### src/rtl/lcd_init_seq_pkg.sv
`default_nettype none
// ============================================================================
// Module      : lcd_pkg
// Description : Shared types, panel command codes and default init table for
//               the LCD power-on initialisation sequencer.
// Revision    : 1.0 - initial release
// ============================================================================
package lcd_pkg;

    typedef enum logic [1:0] {
        KIND_CMD  = 2'd0,
        KIND_DATA = 2'd1,
        KIND_DLY  = 2'd2,
        KIND_END  = 2'd3
    } init_kind_e;

    typedef struct packed {
        init_kind_e  kind;
        logic [15:0] val;
    } init_entry_t;

    typedef enum logic [2:0] {
        ST_IDLE    = 3'd0,
        ST_HW_RST  = 3'd1,
        ST_HW_WAIT = 3'd2,
        ST_FETCH   = 3'd3,
        ST_DECODE  = 3'd4,
        ST_WRITE   = 3'd5,
        ST_DELAY   = 3'd6,
        ST_DONE    = 3'd7
    } lcd_init_state_e;

    // Table storage is fixed at the maximum depth; shallower ROMs use the low entries.
    localparam int c_rom_max = 64;
    localparam int c_rom_aw  = $clog2(c_rom_max);

    typedef init_entry_t [c_rom_max-1:0] init_table_t;

    localparam logic [15:0] c_cmd_slpout = 16'h0011;
    localparam logic [15:0] c_cmd_invon  = 16'h0021;
    localparam logic [15:0] c_cmd_dispon = 16'h0029;
    localparam logic [15:0] c_cmd_caset  = 16'h002A;
    localparam logic [15:0] c_cmd_raset  = 16'h002B;
    localparam logic [15:0] c_cmd_ramwr  = 16'h002C;
    localparam logic [15:0] c_cmd_madctl = 16'h0036;
    localparam logic [15:0] c_cmd_colmod = 16'h003A;

    function automatic init_entry_t init_ent(input init_kind_e k, input logic [15:0] v);
        init_entry_t e;
        e.kind = k;
        e.val  = v;
        return e;
    endfunction

    function automatic init_table_t default_init_table();
        init_table_t t;
        for (int i = 0; i < c_rom_max; i++) begin
            t[i] = init_ent(KIND_END, 16'h0000);
        end
        t[0]  = init_ent(KIND_CMD,  c_cmd_slpout);
        t[1]  = init_ent(KIND_DLY,  16'd120);
        t[2]  = init_ent(KIND_CMD,  c_cmd_colmod);
        t[3]  = init_ent(KIND_DATA, 16'h0055);
        t[4]  = init_ent(KIND_CMD,  c_cmd_madctl);
        t[5]  = init_ent(KIND_DATA, 16'h0048);
        t[6]  = init_ent(KIND_CMD,  c_cmd_caset);
        t[7]  = init_ent(KIND_DATA, 16'h0000);
        t[8]  = init_ent(KIND_DATA, 16'h0000);
        t[9]  = init_ent(KIND_DATA, 16'h0000);
        t[10] = init_ent(KIND_DATA, 16'h00EF);
        t[11] = init_ent(KIND_CMD,  c_cmd_raset);
        t[12] = init_ent(KIND_DATA, 16'h0000);
        t[13] = init_ent(KIND_DATA, 16'h0000);
        t[14] = init_ent(KIND_DATA, 16'h0001);
        t[15] = init_ent(KIND_DATA, 16'h003F);
        t[16] = init_ent(KIND_CMD,  c_cmd_invon);
        t[17] = init_ent(KIND_CMD,  c_cmd_dispon);
        t[18] = init_ent(KIND_DLY,  16'd20);
        t[19] = init_ent(KIND_CMD,  c_cmd_ramwr);
        return t;
    endfunction

    localparam init_table_t c_init_table = default_init_table();

endpackage
`default_nettype wire

### src/rtl/lcd_init_seq_if.sv
`default_nettype none
// ============================================================================
// Module      : lcd_init_seq_if
// Description : Init-side port of the LCD arbitration mux plus panel reset.
// Revision    : 1.0 - initial release
// ============================================================================
interface lcd_init_seq_if;

    logic        restart;
    logic        init_write_ok;
    logic [15:0] init_data;
    logic        init_we;
    logic        init_wr;
    logic        init_rs;
    logic        init_work;
    logic        init_finish;
    logic        lcd_rst_n_o;

    modport master (
        input  restart,
        input  init_write_ok,
        output init_data,
        output init_we,
        output init_wr,
        output init_rs,
        output init_work,
        output init_finish,
        output lcd_rst_n_o
    );

    modport slave (
        output restart,
        output init_write_ok,
        input  init_data,
        input  init_we,
        input  init_wr,
        input  init_rs,
        input  init_work,
        input  init_finish,
        input  lcd_rst_n_o
    );

endinterface
`default_nettype wire

### src/rtl/lcd_init_seq_rom.sv
`default_nettype none
// ============================================================================
// Module      : lcd_init_rom
// Description : Synchronous-read init command ROM, contents set by parameter.
// Revision    : 1.0 - initial release
// ============================================================================
module lcd_init_rom
    import lcd_pkg::*;
#(
    parameter int          ADDR_W   = 6,
    parameter init_table_t ROM_INIT = c_init_table
) (
    input  wire logic              pclk,
    input  wire logic [ADDR_W-1:0] i_addr,
    output init_entry_t            o_entry
);

    logic [c_rom_aw-1:0] w_addr_ext;

    assign w_addr_ext = c_rom_aw'(i_addr);

    always_ff @(posedge pclk) begin
        o_entry <= ROM_INIT[w_addr_ext];
    end

endmodule
`default_nettype wire

### src/rtl/lcd_init_seq.sv
`default_nettype none
// ============================================================================
// Module      : lcd_init_seq
// Description : LCD power-on sequencer: hardware reset pulse, then command ROM
//               walk of writes and ms delays, ending in a sticky init_finish.
// Revision    : 1.0 - initial release
// ============================================================================
module lcd_init_seq
    import lcd_pkg::*;
#(
    parameter int          ROM_DEPTH    = 64,
    parameter int          RST_LOW_CYC  = 10000,
    parameter int          RST_WAIT_CYC = 120000,
    parameter int          MS_CYC       = 50000,
    parameter init_table_t ROM_INIT     = c_init_table
) (
    input  wire logic      pclk,
    input  wire logic      rst,
    lcd_init_seq_if.master bus
);

    localparam int c_aw      = (ROM_DEPTH > 1) ? $clog2(ROM_DEPTH) : 1;
    localparam int c_cyc_max = (RST_LOW_CYC > RST_WAIT_CYC)
                             ? ((RST_LOW_CYC > MS_CYC) ? RST_LOW_CYC : MS_CYC)
                             : ((RST_WAIT_CYC > MS_CYC) ? RST_WAIT_CYC : MS_CYC);
    localparam int c_cw      = (c_cyc_max > 1) ? $clog2(c_cyc_max) : 1;

    localparam logic [c_cw-1:0] c_low_last  = c_cw'(RST_LOW_CYC - 1);
    localparam logic [c_cw-1:0] c_wait_last = c_cw'(RST_WAIT_CYC - 1);
    localparam logic [c_cw-1:0] c_ms_last   = c_cw'(MS_CYC - 1);
    localparam logic [c_aw-1:0] c_idx_last  = c_aw'(ROM_DEPTH - 1);

    lcd_init_state_e r_state;
    lcd_init_state_e w_state_nxt;
    logic [c_cw-1:0] r_cnt;
    logic [c_cw-1:0] w_cnt_nxt;
    logic [15:0]     r_ms;
    logic [15:0]     w_ms_nxt;
    logic [c_aw-1:0] r_idx;
    logic [c_aw-1:0] w_idx_nxt;
    logic [15:0]     r_data;
    logic [15:0]     w_data_nxt;
    logic            r_rs;
    logic            w_rs_nxt;
    logic            w_step;
    logic            r_we;
    logic            r_work;
    logic            r_finish;
    logic            r_rst_n;
    init_entry_t     w_entry;

    lcd_init_rom #(
        .ADDR_W   (c_aw),
        .ROM_INIT (ROM_INIT)
    ) u_rom (
        .pclk    (pclk),
        .i_addr  (r_idx),
        .o_entry (w_entry)
    );

    always_comb begin
        w_state_nxt = r_state;
        w_cnt_nxt   = r_cnt;
        w_ms_nxt    = r_ms;
        w_idx_nxt   = r_idx;
        w_data_nxt  = r_data;
        w_rs_nxt    = r_rs;
        w_step      = 1'b0;

        case (r_state)
            ST_IDLE: begin
                w_state_nxt = ST_HW_RST;
                w_cnt_nxt   = '0;
            end
            ST_HW_RST: begin
                if (r_cnt == c_low_last) begin
                    w_state_nxt = ST_HW_WAIT;
                    w_cnt_nxt   = '0;
                end else begin
                    w_cnt_nxt = r_cnt + c_cw'(1);
                end
            end
            ST_HW_WAIT: begin
                if (r_cnt == c_wait_last) begin
                    w_state_nxt = ST_FETCH;
                    w_cnt_nxt   = '0;
                    w_idx_nxt   = '0;
                end else begin
                    w_cnt_nxt = r_cnt + c_cw'(1);
                end
            end
            ST_FETCH: begin
                w_state_nxt = ST_DECODE;
            end
            ST_DECODE: begin
                case (w_entry.kind)
                    KIND_CMD, KIND_DATA: begin
                        w_state_nxt = ST_WRITE;
                        w_data_nxt  = w_entry.val;
                        w_rs_nxt    = (w_entry.kind == KIND_DATA);
                    end
                    KIND_DLY: begin
                        if (w_entry.val != 16'd0) begin
                            w_state_nxt = ST_DELAY;
                            w_cnt_nxt   = '0;
                            w_ms_nxt    = '0;
                        end else begin
                            w_step = 1'b1;
                        end
                    end
                    default: begin
                        w_state_nxt = ST_DONE;
                    end
                endcase
            end
            ST_WRITE: begin
                w_step = bus.init_write_ok;
            end
            ST_DELAY: begin
                // The ROM address is frozen here, so w_entry.val still holds the delay.
                if (r_cnt == c_ms_last) begin
                    w_cnt_nxt = '0;
                    if (r_ms == w_entry.val - 16'd1) begin
                        w_step = 1'b1;
                    end else begin
                        w_ms_nxt = r_ms + 16'd1;
                    end
                end else begin
                    w_cnt_nxt = r_cnt + c_cw'(1);
                end
            end
            ST_DONE: begin
                if (bus.restart) begin
                    w_state_nxt = ST_HW_RST;
                    w_cnt_nxt   = '0;
                end
            end
            default: begin
                w_state_nxt = ST_IDLE;
            end
        endcase

        // Running off the last entry behaves as an implicit END.
        if (w_step) begin
            if (r_idx == c_idx_last) begin
                w_state_nxt = ST_DONE;
            end else begin
                w_idx_nxt   = r_idx + c_aw'(1);
                w_state_nxt = ST_FETCH;
            end
        end
    end

    always_ff @(posedge pclk) begin
        if (rst) begin
            r_state  <= ST_IDLE;
            r_cnt    <= '0;
            r_ms     <= '0;
            r_idx    <= '0;
            r_data   <= '0;
            r_rs     <= 1'b0;
            r_we     <= 1'b0;
            r_work   <= 1'b0;
            r_finish <= 1'b0;
            r_rst_n  <= 1'b0;
        end else begin
            r_state  <= w_state_nxt;
            r_cnt    <= w_cnt_nxt;
            r_ms     <= w_ms_nxt;
            r_idx    <= w_idx_nxt;
            r_data   <= w_data_nxt;
            r_rs     <= w_rs_nxt;
            r_we     <= (w_state_nxt == ST_WRITE);
            r_work   <= !(w_state_nxt inside {ST_IDLE, ST_DONE});
            r_finish <= (w_state_nxt == ST_DONE);
            r_rst_n  <= !(w_state_nxt inside {ST_IDLE, ST_HW_RST});
        end
    end

    assign bus.init_data   = r_data;
    assign bus.init_we     = r_we;
    assign bus.init_wr     = r_we;
    assign bus.init_rs     = r_rs;
    assign bus.init_work   = r_work;
    assign bus.init_finish = r_finish;
    assign bus.lcd_rst_n_o = r_rst_n;

endmodule
`default_nettype wire

### src/flat_wrapper.sv
// flat-port wrapper written by rule: the top's interface ports become plain ports
module lcd_init_seq_flat import lcd_pkg::*;
#(
    parameter int          ROM_DEPTH    = 64,
    parameter int          RST_LOW_CYC  = 10000,
    parameter int          RST_WAIT_CYC = 120000,
    parameter int          MS_CYC       = 50000,
    parameter init_table_t ROM_INIT     = c_init_table
)
  (pclk, rst, bus_restart, bus_init_write_ok, bus_init_data, bus_init_we, bus_init_wr, bus_init_rs, bus_init_work, bus_init_finish, bus_lcd_rst_n_o);
  lcd_init_seq_if bus_i ();
  input  wire logic pclk;
  input  wire logic rst;
  input wire logic [$bits(bus_i.restart)-1:0] bus_restart;
  input wire logic [$bits(bus_i.init_write_ok)-1:0] bus_init_write_ok;
  output wire logic [$bits(bus_i.init_data)-1:0] bus_init_data;
  output wire logic [$bits(bus_i.init_we)-1:0] bus_init_we;
  output wire logic [$bits(bus_i.init_wr)-1:0] bus_init_wr;
  output wire logic [$bits(bus_i.init_rs)-1:0] bus_init_rs;
  output wire logic [$bits(bus_i.init_work)-1:0] bus_init_work;
  output wire logic [$bits(bus_i.init_finish)-1:0] bus_init_finish;
  output wire logic [$bits(bus_i.lcd_rst_n_o)-1:0] bus_lcd_rst_n_o;
  assign bus_i.restart = bus_restart;
  assign bus_i.init_write_ok = bus_init_write_ok;
  assign bus_init_data = bus_i.init_data;
  assign bus_init_we = bus_i.init_we;
  assign bus_init_wr = bus_i.init_wr;
  assign bus_init_rs = bus_i.init_rs;
  assign bus_init_work = bus_i.init_work;
  assign bus_init_finish = bus_i.init_finish;
  assign bus_lcd_rst_n_o = bus_i.lcd_rst_n_o;
  lcd_init_seq #(.ROM_DEPTH(ROM_DEPTH), .RST_LOW_CYC(RST_LOW_CYC), .RST_WAIT_CYC(RST_WAIT_CYC), .MS_CYC(MS_CYC), .ROM_INIT(ROM_INIT)) u_core (.pclk(pclk), .rst(rst), .bus(bus_i));
endmodule
### config.mk
export PLATFORM = ihp-sg13g2
export DESIGN_NAME = lcd_init_seq_flat
export DESIGN_NICKNAME = d
export VERILOG_FILES = /design/src/rtl/lcd_init_seq_pkg.sv /design/src/rtl/lcd_init_seq_if.sv /design/src/rtl/lcd_init_seq_rom.sv /design/src/rtl/lcd_init_seq.sv /design/src/flat_wrapper.sv
export SDC_FILE = /design/constraint.sdc
export NUM_CORES = 1
export LEC_CHECK = 0
export ABC_AREA = 0
export ABC_CLOCK_PERIOD_IN_PS = 2000
export BUFFER_PORTS_ARGS = -buffer_cell sg13g2_buf_4
export CORE_MARGIN = 20
export CORE_UTILIZATION = 47
export DETAILED_ROUTE_END_ITERATION = 7
export PLACE_DENSITY = 0.63
export REMOVE_ABC_BUFFERS = 1
export SYNTH_ARGS = -nofsm -noshare
export SYNTH_HDL_FRONTEND = slang
export SYNTH_SLANG_ARGS = --single-unit
### constraint.sdc
create_clock -name pclk -period 2 [get_ports pclk]
set_input_delay 0.4 -clock pclk [delete_from_list [all_inputs] [get_ports pclk]]
set_output_delay 0.4 -clock pclk [all_outputs]
set_load 0.03 [all_outputs]
==> results of run 1 <==
==> state kept, by name (all words and copies together), names as in the netlist <==
| signal | flops |
|---|---|
| u_core.bus.init_data | 8 |
| u_core.bus.lcd_rst_n_o | 1 |
| u_core.r_cnt | 17 |
| u_core.bus.init_rs | 1 |
| u_core.bus.init_we | 1 |
| u_core.r_state | 3 |
| u_core.r_idx | 6 |
| u_core.u_rom.o_entry | 10 |
| u_core.bus.init_work | 1 |
| u_core.r_ms | 16 |
| u_core.bus.init_finish | 1 |
==> cell families after synthesis <==
| kind of cell | share of synthesized area (%) |
|---|---|
| AOI/OAI and AO/OA | 14.4 |
| DFF | 40.2 |
| buffers and inverters | 8.66 |
| and+or+nand+nor | 31.2 |
| muxes | 2.08 |
| xor gates and xnor gates | 3.30 |
| other | 0.183 |
==> where the power goes <==
| part | switching [W] | total [W] | internal (W) |
|---|---|---|---|
| Combinational | 0.0000467 | 0.0000580 | 0.0000112 |
| Sequential | 0.00000245 | 0.00176 | 0.00175 |
| Clock | 0.000397 | 0.00102 | 0.000625 |
==> per-layer routing <==
metal / vias up / global-route usage (%) / part of all wire (%)
Metal1: 2071 / - / -
Metal2: 1748 / 17.5 / 52
Metal3: 87 / 11.0 / 45
Metal4: 0 / 0.191 / 2.6
Metal5: - / 0 / 0
==> area by class of cell <==
cell class                 count  area (sq um)
fill                         934          7300
multi-input combinational    408          4050
sequential                    65          3180
tie                           73           530
timing repair buffer          52           503
clock buffer                  17           392
inverter                      24           131
clock inverter                15          81.6
==> cell usage in the layout (no fill, tap or decap), types with 2 or more instances in the layout <==
| cell | synthesis | final |
|---|---|---|
| and3_1 | 8 | 8 |
| nor2_1 | 59 | 59 |
| tiehi | 1 | 65 |
| or3_1 | 5 | 5 |
| nand4_1 | 18 | 18 |
| xor2_1 | 9 | 9 |
| nand2_1 | 44 | 44 |
| a21o_1 | 4 | 4 |
| xnor2_1 | 9 | 9 |
| buf_8 | 8 | 16 |
| a22oi_1 | 5 | 5 |
| mux2_1 | 8 | 8 |
| and2_1 | 31 | 31 |
| buf_1 | 35 | 34 |
| a221oi_1 | 5 | 5 |
| o21ai_1 | 54 | 54 |
| nand3b_1 | 3 | 3 |
| or4_2 | 10 | 10 |
| tielo | 1 | 8 |
| nor4_1 | 10 | 9 |
| dfrbpq_1 | 65 | 65 |
| a21oi_1 | 47 | 47 |
| nor3_1 | 14 | 14 |
| inv_1 | 24 | 39 |
| nand2b_1 | 10 | 10 |
| nor2b_1 | 8 | 8 |
| or2_1 | 5 | 5 |
| a21oi_2 | 2 | 2 |
| nor4_2 | 2 | 3 |
| or4_1 | 5 | 5 |
| and4_1 | 4 | 4 |
| buf_4 | 3 | 18 |
| nand3_1 | 23 | 23 |
==> worst max path at each step <==
stage,start,endpoint,slack [ns],depth (start not counted)
final,u_core.u_rom.o_entry[1],u_core.r_ms[6],0.21,10
after floorplan,u_core.u_rom.o_entry[0],u_core.r_ms[10],0.34,7
after detailed placement,u_core.u_rom.o_entry[0],u_core.r_ms[6],0.14,8
after global routing,u_core.r_ms[13],u_core.r_ms[13],0.009,8
after global placement,u_core.u_rom.o_entry[0],u_core.r_ms[13],0.21,9
after CTS,u_core.u_rom.o_entry[0],u_core.r_ms[6],0.12,9
==> repair_timing <==
action                     in CTS  in global routing
setup buffers                   0                  2
resized for setup               0                  1
setup endpoints to repair       0                  9
==> per-stage QoR <==
stage,area (sq um),hold slack (ns)
3_5_place_dp,8370,0.306
4_1_cts,8840,0.236
5_1_grt,8870,0.231
2_1_floorplan,7880,0.282
3_3_place_gp,8370,0.294
6_report,8870,0.252
==> worst max-delay path, delay by kind of cell, from the launching register on <==
kind / cells / cell delay (ns)
compound gates: 3 / 0.34
buf+inv: 3 / 0.37
flops: 1 / 0.23
simple gates: 4 / 0.72
==> reports/metrics.csv, run 1 <==
metric;value;unit
Hold Violations, Final;0;
post-synth top area share;40.2;%
Worst EP required;2.21;ns
post-route setup slack;0.207;ns
CTS tree;done;
max-fanout violation count;1;
first-pass GRT wire length;23200;um
Synth area leaders;dfrbpq_1 40%, o21ai_1 6.2%, nor2_1 5.4%;
Cell Rows;33;
CTS buffer count;17;
Tmin final;1.79;ns
measured slew at the worst slew-check pin;0.419;ns
DRC;0;
Post-DP HPWL;10900;um
WL/cell;22.0;um
setup TNS;0;ns
Yosys top cell by area;dfrbpq_1;
failing checks;fanout limit;
synthesized area;0.00792;sq mm
Cell Pwr Density;320;mW/mm^2
reg-to-reg setup timing slack;0.21;ns
syn avg cell area;14.5;sq um
crit path cell chain;nor4_2 -> buf_2 -> buf_1 -> a21oi_1 -> nor3_1 -> nor4_2 -> a21o_2 -> buf_1 -> or4_2 -> a21oi_1;
FF-to-FF End;u_core.r_ms[6];
leakage dissipation;492;nW
Vias/cell;5.97;
Hold Path Sink;u_core.r_ms[12];
post-layout util;54.9;%
total power;0.00284;W
# diodes;0;
Peak VDD IR;3.19;mV
Hold-fix buffers, CTS;0;
TritonRoute pass-1 iters;4;
Setup crit end kind;flip-flop;
CTS clk-pin slew, worst paths;0.03;ns
number of max-cap violations;0;
Initial DRC Count;202;
Finished Layout Cells;654;
fraction of layout cells with a size suffix above 1;8.56;%
Metal4 WL post-DR;375;um
slowest cell delay on critical path;0.25;ns
Post-synth top cells;65 x dfrbpq_1, 59 x nor2_1, 54 x o21ai_1;
CP max-delay cell;or4_2;
gr usage total;6.98;%
total gr overflow;0;
num ports;26;
total core area;0.0162;sq mm
clock sink total;65;
Synth Instances;548;
Die H;170;um
YS warnings;1;
ANT nets after route;0;
Startpoint Class;flip-flop;
via count;3906;
Synth Register Bits;65;
Initial Util;49.0;%
wire length on Metal2;7490;um
top-count cell post-synth;dfrbpq_1;
hold path cells;2;
GPL Wtd Cong;0.487;
Root Driver;buf_4;
Worst Path Max Fanout;8;
full die area;0.0288;sq mm
CP arrival;2.00;ns
hold path startpoint;rst;
Die W;170;um
port bufs;17;
final setup skew;0.00540;ns
R2R depth;10;
final WL;14400;um
area grow syn2layout;12.0;%
final setup fails;0;
final worst path period share;89.7;%
CTS H-tree depth;4;
vias in the first global route;3783;
Clock Path Buffers;2;
worst hold path type;in -> reg;
R2R Path Start;u_core.u_rom.o_entry[1];
worst relative slew slack;83.3;%
Max Fclk;558;MHz
tap cells;0;
outcome;finished with violations;
cell total after placement;620;
top_reg_cell synth;dfrbpq_1;
Seq/Total Area, Yosys;40.2;%
clock latency on the worst-skew pair;0.34;ns
Metal3 Routed Length;6520;um
Slew Viols, Final;0;
Synth cell types;42;
pre-CTS setup slack;0.138;ns
fin nets;645;
Worst Path Class, Setup;reg -> reg;
initial antenna violation count;0;
RSZ-0062 raised after global routing;false;
largest net degree at the start of global routing;17;
No activity file was read; power rests on OpenSTA's default activity.
==> inputs of run 2 (changes only) <==
--- a/config.mk
+++ b/config.mk
@@ -13,6 +13,7 @@
 export DETAILED_ROUTE_END_ITERATION = 7
 export PLACE_DENSITY = 0.63
 export REMOVE_ABC_BUFFERS = 1
+export SETUP_SLACK_MARGIN = 0.3
 export SYNTH_ARGS = -nofsm -noshare
 export SYNTH_HDL_FRONTEND = slang
 export SYNTH_SLANG_ARGS = --single-unit
==> reports/metrics.csv, run 2 (synthesis gave the netlist of run 1 again) <==
metric;value;unit;change
num ports;26;;unchanged
hold_ws;0.248;ns;was 0.252 ns
largest net degree at the start of global routing;17;;unchanged
start point of the critical path;u_core.u_rom.o_entry[1];;unchanged
worst relative slew slack;82.7;%;was 83.3%
Startpoint Class;flip-flop;;unchanged
Max Fclk;599;MHz;was 558 MHz
total core area;0.0162;sq mm;unchanged
CTS buffer count;17;;unchanged
Slew Viols, Final;0;;unchanged
Worst Path Class, Setup;reg -> reg;;unchanged
number of max-cap violations;0;;unchanged
Fill cells;908;;was 934
commonest non-fill, non-tap cell in the layout;tiehi;;
max-fanout violation count;1;;unchanged
worst hold path type;in -> reg;;unchanged
GPL Wtd Cong;0.487;;unchanged
ANT nets after route;0;;unchanged
Hold Violations, Final;0;;unchanged
fin nets;667;;was 645
Initial Util;49.0;%;unchanged
Sw Share;15.8;%;was 15.7%
CTS H-tree depth;4;;unchanged
final WL;14700;um;was 14,400 um
first-pass GRT wire length;23300;um;was 23,200 um
fraction of layout cells with a size suffix above 1;11.5;%;was 8.56%
full die area;0.0288;sq mm;unchanged
setup TNS;0;ns;unchanged
vias in the first global route;3828;;was 3,783
initial antenna violation count;0;;unchanged
crit path cell chain;nor4_2 -> buf_2 -> buf_1 -> a21oi_2 -> or3_1 -> a221oi_1 -> buf_2 -> and4_2 -> buf_1 -> o21ai_1 -> nand3_1;;was nor4_2 -> buf_2 -> buf_1 -> a21oi_1 -> nor3_1 -> nor4_2 -> a21o_2 -> buf_1 -> or4_2 -> a21oi_1
Setup crit end kind;flip-flop;;unchanged
Die W;170;um;unchanged
max reg flops;17;;unchanged
Clock Path Buffers;2;;unchanged
# diodes;0;;unchanged
Vias/cell;5.91;;was 5.97
outcome;finished with violations;;unchanged
sequential power share;61.8;%;was 61.9%
R2R Path Start;u_core.u_rom.o_entry[1];;unchanged
crit path buf inv count;4;;was 3
WL/cell;21.7;um;was 22.0 um
logic gate share of total power;2.0;%;about the same
most frequent cells in the layout;65 x tiehi, 61 x dfrbpq_1, 58 x nor2_1, 54 x o21ai_1, 47 x a21oi_1;;was 65 x dfrbpq_1, 65 x tiehi, 59 x nor2_1, 54 x o21ai_1, 47 x a21oi_1
final setup fails;0;;unchanged
Clock power frac;36.1;%;was 36.0%
Cell Rows;33;;unchanged
clock sink total;65;;unchanged
Die H;170;um;unchanged
reg-to-reg setup timing slack;0.33;ns;was 0.21 ns
Hold-fix buffers, CTS;0;;unchanged
via count;3998;;was 3,906
TritonRoute pass-1 iters;4;;unchanged
final worst path period share;83.5;%;was 89.7%
DRC;0;;unchanged
Worst Path Max Fanout;6;;was 8
RSZ-0062 raised after global routing;true;;was false
Tmin final;1.67;ns;was 1.79 ns
measured slew at the worst slew-check pin;0.433;ns;was 0.419 ns
slowest cell delay on critical path;0.24;ns;was 0.25 ns
gr usage total;7.01;%;was 6.98%
port bufs;17;;unchanged
failing checks;fanout limit;;unchanged
CP arrival;1.88;ns;was 2.00 ns
Post-DP HPWL;10900;um;unchanged
cell family with most CP delay;simple AND/OR/NAND/NOR gates;;unchanged
tap cells;0;;unchanged
CTS clk-pin slew, worst paths;0.03;ns;about the same
Reg with most FFs;u_core.r_cnt;;unchanged
Peak VDD IR;3.29;mV;was 3.19 mV
final setup skew;0.00579;ns;was 0.00540 ns
Psw;0.000450;W;was 0.000446 W
Int Power;0.00239;W;about the same
Root Driver;buf_4;;unchanged
hold path startpoint;rst;;unchanged
Initial DRC Count;187;;was 202
Top Registers;u_core.r_cnt x17, u_core.r_ms x16, u_core.u_rom.o_entry x10;;unchanged
Cell Pwr Density;311;mW/mm^2;was 320 mW/mm^2
CP max-delay cell;and4_2;;was or4_2
area grow syn2layout;15.3;%;was 12.0%
CTS tree;done;;unchanged
clock latency on the worst-skew pair;0.34;ns;about the same
Worst EP required;2.21;ns;about the same
total gr overflow;0;;unchanged
leakage dissipation;480;nW;was 492 nW
run 2: cell types whose count changed in the layout (fill, tap and decap cells not counted), moves of 3 or more:
cell,change
buf_1,+12
buf_2,+7
dfrbpq_1,-4
dfrbpq_2,+4
nor4_1,-3
nor4_2,+3
run 2: power groups by stage:
stage | Sequential (W) | Clock (W) | Combinational (W)
finish | 0.00176 | 0.00103 | 0.0000578
global route | 0.00176 | 0.00111 | 0.0000660
CTS | 0.00176 | 0.00106 | 0.0000555
detailed placement | 0.00177 | 0 | 0.0000553
global placement | 0.00177 | 0 | 0.0000552
floorplan | 0.00177 | 0 | 0.0000357
run 2: path summary, 6_finish.rpt:
kind                             endpoint  cells past startpoint
setup / recovery          u_core.r_idx[1]                     11
hold / removal            u_core.r_ms[12]                      2
setup reg to reg          u_core.r_idx[1]                     11
hold reg to reg   u_core.bus.init_data[6]                      2
run 2: area by class of cell:
| cell class | instances | area [sq um] | area share (%) |
|---|---|---|---|
| clock inverters | 15 | 81.6 | 0.894 |
| repair buffers | 74 | 706 | 7.73 |
| tie cells | 73 | 530 | 5.80 |
| multi-input cells | 408 | 4100 | 44.9 |
| clock buffers | 17 | 392 | 4.29 |
| flip-flops and latches | 65 | 3190 | 34.9 |
| inverters | 24 | 131 | 1.43 |
run 2: repair_timing:
item                       in CTS  in global routing
setup endpoints to repair      25                 36
gates resized for setup         4                 19
pin swaps                       5                 12
setup buffers                   9                 15
run 2: metrics by stage:
stage | utilization [%] | cells | instance area, sq um | setup slack [ns] | total power [W]
detailed placement | 51.8 | 620 | 8370 | 0.138 | 0.00183
CTS | 55.2 | 661 | 8920 | 0.307 | 0.00287
global route | 56.5 | 676 | 9130 | 0.212 | 0.00293
global placement | 51.8 | 620 | 8370 | 0.213 | 0.00183
finish | 56.5 | 676 | 9130 | 0.329 | 0.00284
floorplan | - | 570 | 7880 | 0.338 | 0.00181
run 2: worst register-to-register path: cells and delay by family (launching register included):
kind | cells | stage delay, ns
and+or+nand+nor | 4 | 0.58
AOI/OAI and AO/OA | 3 | 0.32
DFF | 1 | 0.19
buffers and inverters | 4 | 0.46
run 2: layer usage:
layer | up-vias | wire, um | GRT usage, %
Metal5 | - | 0 | 0
Metal4 | 0 | 382 | 0
Metal3 | 90 | 6630 | 11.2
Metal2 | 1796 | 7660 | 17.6
Metal1 | 2112 | - | -
==> inputs of run 3 (changes only) <==
--- a/config.mk
+++ b/config.mk
@@ -5,13 +5,13 @@
 export SDC_FILE = /design/constraint.sdc
 export NUM_CORES = 1
 export LEC_CHECK = 0
-export ABC_AREA = 0
-export ABC_CLOCK_PERIOD_IN_PS = 2000
+export ABC_AREA = 1
+export ABC_CLOCK_PERIOD_IN_PS = 1390
 export BUFFER_PORTS_ARGS = -buffer_cell sg13g2_buf_4
 export CORE_MARGIN = 20
 export CORE_UTILIZATION = 47
 export DETAILED_ROUTE_END_ITERATION = 7
-export PLACE_DENSITY = 0.63
+export PLACE_DENSITY = 0.66
 export REMOVE_ABC_BUFFERS = 1
 export SETUP_SLACK_MARGIN = 0.3
 export SYNTH_ARGS = -nofsm -noshare
==> constraint.sdc (replaced) <==
create_clock -name pclk -period 1.39 [get_ports pclk]
set_input_delay 0.278 -clock pclk [delete_from_list [all_inputs] [get_ports pclk]]
set_output_delay 0.278 -clock pclk [all_outputs]
set_load 0.03 [all_outputs]
==> reports/metrics.csv, run 3 <==
metric;value;unit;change
RSZ-0062 raised after global routing;true;;unchanged
largest net degree at the start of global routing;17;;unchanged
CTS H-tree depth;4;;unchanged
Fill cells;737;;was 908
Post-DP HPWL;10700;um;was 10,900 um
final setup skew;0.00370;ns;was 0.00579 ns
commonest non-fill, non-tap cell in the layout;buf_1;;was tiehi
Startpoint Class;flip-flop;;unchanged
WL/cell;18.5;um;was 21.7 um
max-fanout violation count;1;;unchanged
num ports;26;;unchanged
Die H;164;um;was 170 um
syn avg cell area;13.1;sq um;was 14.5 sq um
Cell Rows;32;;was 33
Slew Viols, Final;0;;unchanged
CTS tree;done;;unchanged
final WL;15500;um;was 14,700 um
post-synth top area share;44.2;%;was 40.2%
vias in the first global route;4320;;was 3,828
CTS clk-pin slew, worst paths;0.03;ns;about the same
via count;4472;;was 3,998
Post-synth top cells;89 x nand2_1, 73 x nor2_1, 72 x inv_1;;was 65 x dfrbpq_1, 59 x nor2_1, 54 x o21ai_1
tap cells;0;;unchanged
Hold-fix buffers, CTS;0;;unchanged
hold_ws;0.289;ns;was 0.248 ns
Synth area leaders;dfrbpq_1 44%, nand2_1 9.0%, nor2_1 7.3%;;was dfrbpq_1 40%, o21ai_1 6.2%, nor2_1 5.4%
wire length on Metal2;8230;um;was 7660 um
YS warnings;1;;unchanged
Die W;164;um;was 170 um
Seq. cell area;0.00319;sq mm;about the same
Vias/cell;5.34;;was 5.91
TritonRoute pass-1 iters;4;;unchanged
Finished Cell Area;0.0104;sq mm;was 0.00913 sq mm
xor/xnor share of the synthesized area;1.61;%;was 3.30%
area grow syn2layout;44.6;%;was 15.3%
Worst Path Class, Setup;reg -> reg;;unchanged
synthesized area;0.00721;sq mm;was 0.00792 sq mm
clock sink total;65;;unchanged
GPL Wtd Cong;0.513;;was 0.487
Top Registers;u_core.r_cnt x17, u_core.r_ms x16, u_core.u_rom.o_entry x10;;unchanged
# diodes;0;;unchanged
final setup fails;46;;was 0
mux contribution to synthesized area;0;%;was 2.08%
total core area;0.0149;sq mm;was 0.0162 sq mm
fin nets;828;;was 667
most frequent cells in the layout;142 x buf_1, 82 x inv_1, 71 x nand2_1, 65 x tiehi, 62 x dfrbpq_1;;was 65 x tiehi, 61 x dfrbpq_1, 58 x nor2_1, 54 x o21ai_1, 47 x a21oi_1
full die area;0.0268;sq mm;was 0.0288 sq mm
Root Driver;buf_4;;unchanged
top_reg_cell synth;dfrbpq_1;;unchanged
Metal4 WL post-DR;927;um;was 382 um
top-count cell post-synth;nand2_1;;was dfrbpq_1
Reg with most FFs;u_core.r_cnt;;unchanged
final worst path period share;117;%;was 83.5%
Tmin final;1.63;ns;was 1.67 ns
post-synthesis compound-gate area fraction;10.1;%;was 14.4%
Clock Path Buffers;2;;unchanged
clock latency on the worst-skew pair;0.33;ns;was 0.34 ns
Peak VDD IR;7.45;mV;was 3.29 mV
Synth Instances;550;;was 548
Setup crit end kind;flip-flop;;unchanged
simple-gate share of the synthesized area;34.7;%;was 31.2%
max reg flops;17;;unchanged
leakage dissipation;343;nW;was 480 nW
Worst EP required;1.61;ns;was 2.21 ns
DRC;0;;unchanged
outcome;finished with violations;;unchanged
Synth cell types;29;;was 42
CP arrival;1.84;ns;was 1.88 ns
gr usage total;7.77;%;was 7.01%
measured slew at the worst slew-check pin;0.235;ns;was 0.433 ns
port bufs;17;;unchanged
Synth Register Bits;65;;unchanged
number of max-cap violations;0;;unchanged
total power;0.00413;W;was 0.00284 W
Cell Pwr Density;397;mW/mm^2;was 311 mW/mm^2
Initial Util;48.3;%;was 49.0%
total gr overflow;0;;unchanged
Yosys top cell by area;dfrbpq_1;;unchanged
first-pass GRT wire length;24200;um;was 23,300 um
worst hold path type;reg -> reg;;was in -> reg
ANT nets after route;0;;unchanged
Worst Path Max Fanout;6;;unchanged
reg-to-reg setup timing slack;-0.24;ns;was 0.33 ns
Metal3 Routed Length;6290;um;was 6630 um
placed cell areas;0.00870;sq mm;was 0.00837 sq mm
Hold Violations, Final;0;;unchanged
largest family of logic cells by synthesized area;simple AND/OR/NAND/NOR gates;;unchanged
fraction of layout cells with a size suffix above 1;24.1;%;was 11.5%
CTS buffer count;17;;unchanged
Max Fclk;615;MHz;was 599 MHz
Multi-input gate area;0.00372;sq mm;was 0.00410 sq mm
Seq/Total Area, Yosys;44.2;%;was 40.2%
failing checks;fanout limit, setup timing;;was fanout limit
worst relative slew slack;90.6;%;was 82.7%
Initial DRC Count;278;;was 187
setup TNS;-6.69;ns;was 0 ns
initial antenna violation count;0;;unchanged
post-route setup slack;-0.235;ns;was 0.329 ns
run 3: changes by cell type after synthesis, sizes merged, moves of 15 or more:
cell / before / now
nor3: 14 / 34
and2: 31 / 5
nor2: 59 / 81
nand2: 44 / 98
inv: 24 / 76
or4: 15 / 0
o21ai: 54 / 30
buf: 48 / 27
run 3: path summary, 6_finish.rpt:
path / start / to / cells after the start
setup reg to reg: u_core.u_rom.o_entry[1] / u_core.r_ms[3] / 13
hold reg to reg: u_core.bus.init_data[3] / u_core.bus.init_data[3] / 2
hold / removal: u_core.bus.init_data[3] / u_core.bus.init_data[3] / 2
setup / recovery: u_core.u_rom.o_entry[1] / u_core.r_ms[3] / 13
run 3: logic make-up after synthesis:
logic type | count (synthesis)
compound gates | 78
simple gates | 294
buf+inv | 103
flops | 65
other cells | 2
xor+xnor | 8
run 3: timing repair:
item / 4_1_cts / 5_1_grt
setup buffers: 42 / 24
hold endpoints to repair: 0 / 0
gates resized for setup: 59 / 89
pin swaps: 24 / 49
setup endpoints to repair: 56 / 59
run 3: layout make-up:
| class | count | share of cell area [%] |
|---|---|---|
| clock buffer | 17 | 3.76 |
| clock inverter | 15 | 0.783 |
| inverter | 76 | 4.23 |
| multi-input combinational | 380 | 35.7 |
| sequential | 65 | 30.6 |
| tie | 73 | 5.08 |
| timing repair buffer | 211 | 19.8 |
run 3: per-layer routing:
metal / share of wire, % / vias to the layer above / track usage (%)
Metal5: 0.019 / - / 0
Metal4: 6.0 / 2 / 0
Metal3: 41 / 197 / 11.8
Metal2: 53 / 1952 / 20.3
Metal1: - / 2321 / -
run 3: where the power goes:
group | total [W] | switching, W | internal [W]
Clock | 0.00147 | 0.000575 | 0.000899
Sequential | 0.00253 | 0.00000298 | 0.00253
Combinational | 0.000128 | 0.0000894 | 0.0000383
run 3: worst max-delay path, stage by stage, from the launching register on:
cell and delay (ns):
dfrbpq_2 0.19, nor2_2 0.07, nand3_1 0.17, nor2_2 0.09, nand3_1 0.08, buf_4 0.10
nor2_2 0.06, nand2_1 0.05, nor2b_2 0.09, nand3_1 0.04, nand2_2 0.11, o21ai_1 0.22
buf_4 0.19, nor2_2 0.05
run 3: per-stage QoR:
stage / utilization, % / setup WS (ns) / cells
4_1_cts: 65.3 / -0.167 / 813
3_5_place_dp: 58.3 / -0.162 / 739
6_report: 69.8 / -0.235 / 837
5_1_grt: 69.8 / -0.384 / 837
3_3_place_gp: 58.3 / -0.108 / 739
2_1_floorplan: - / -0.265 / 594
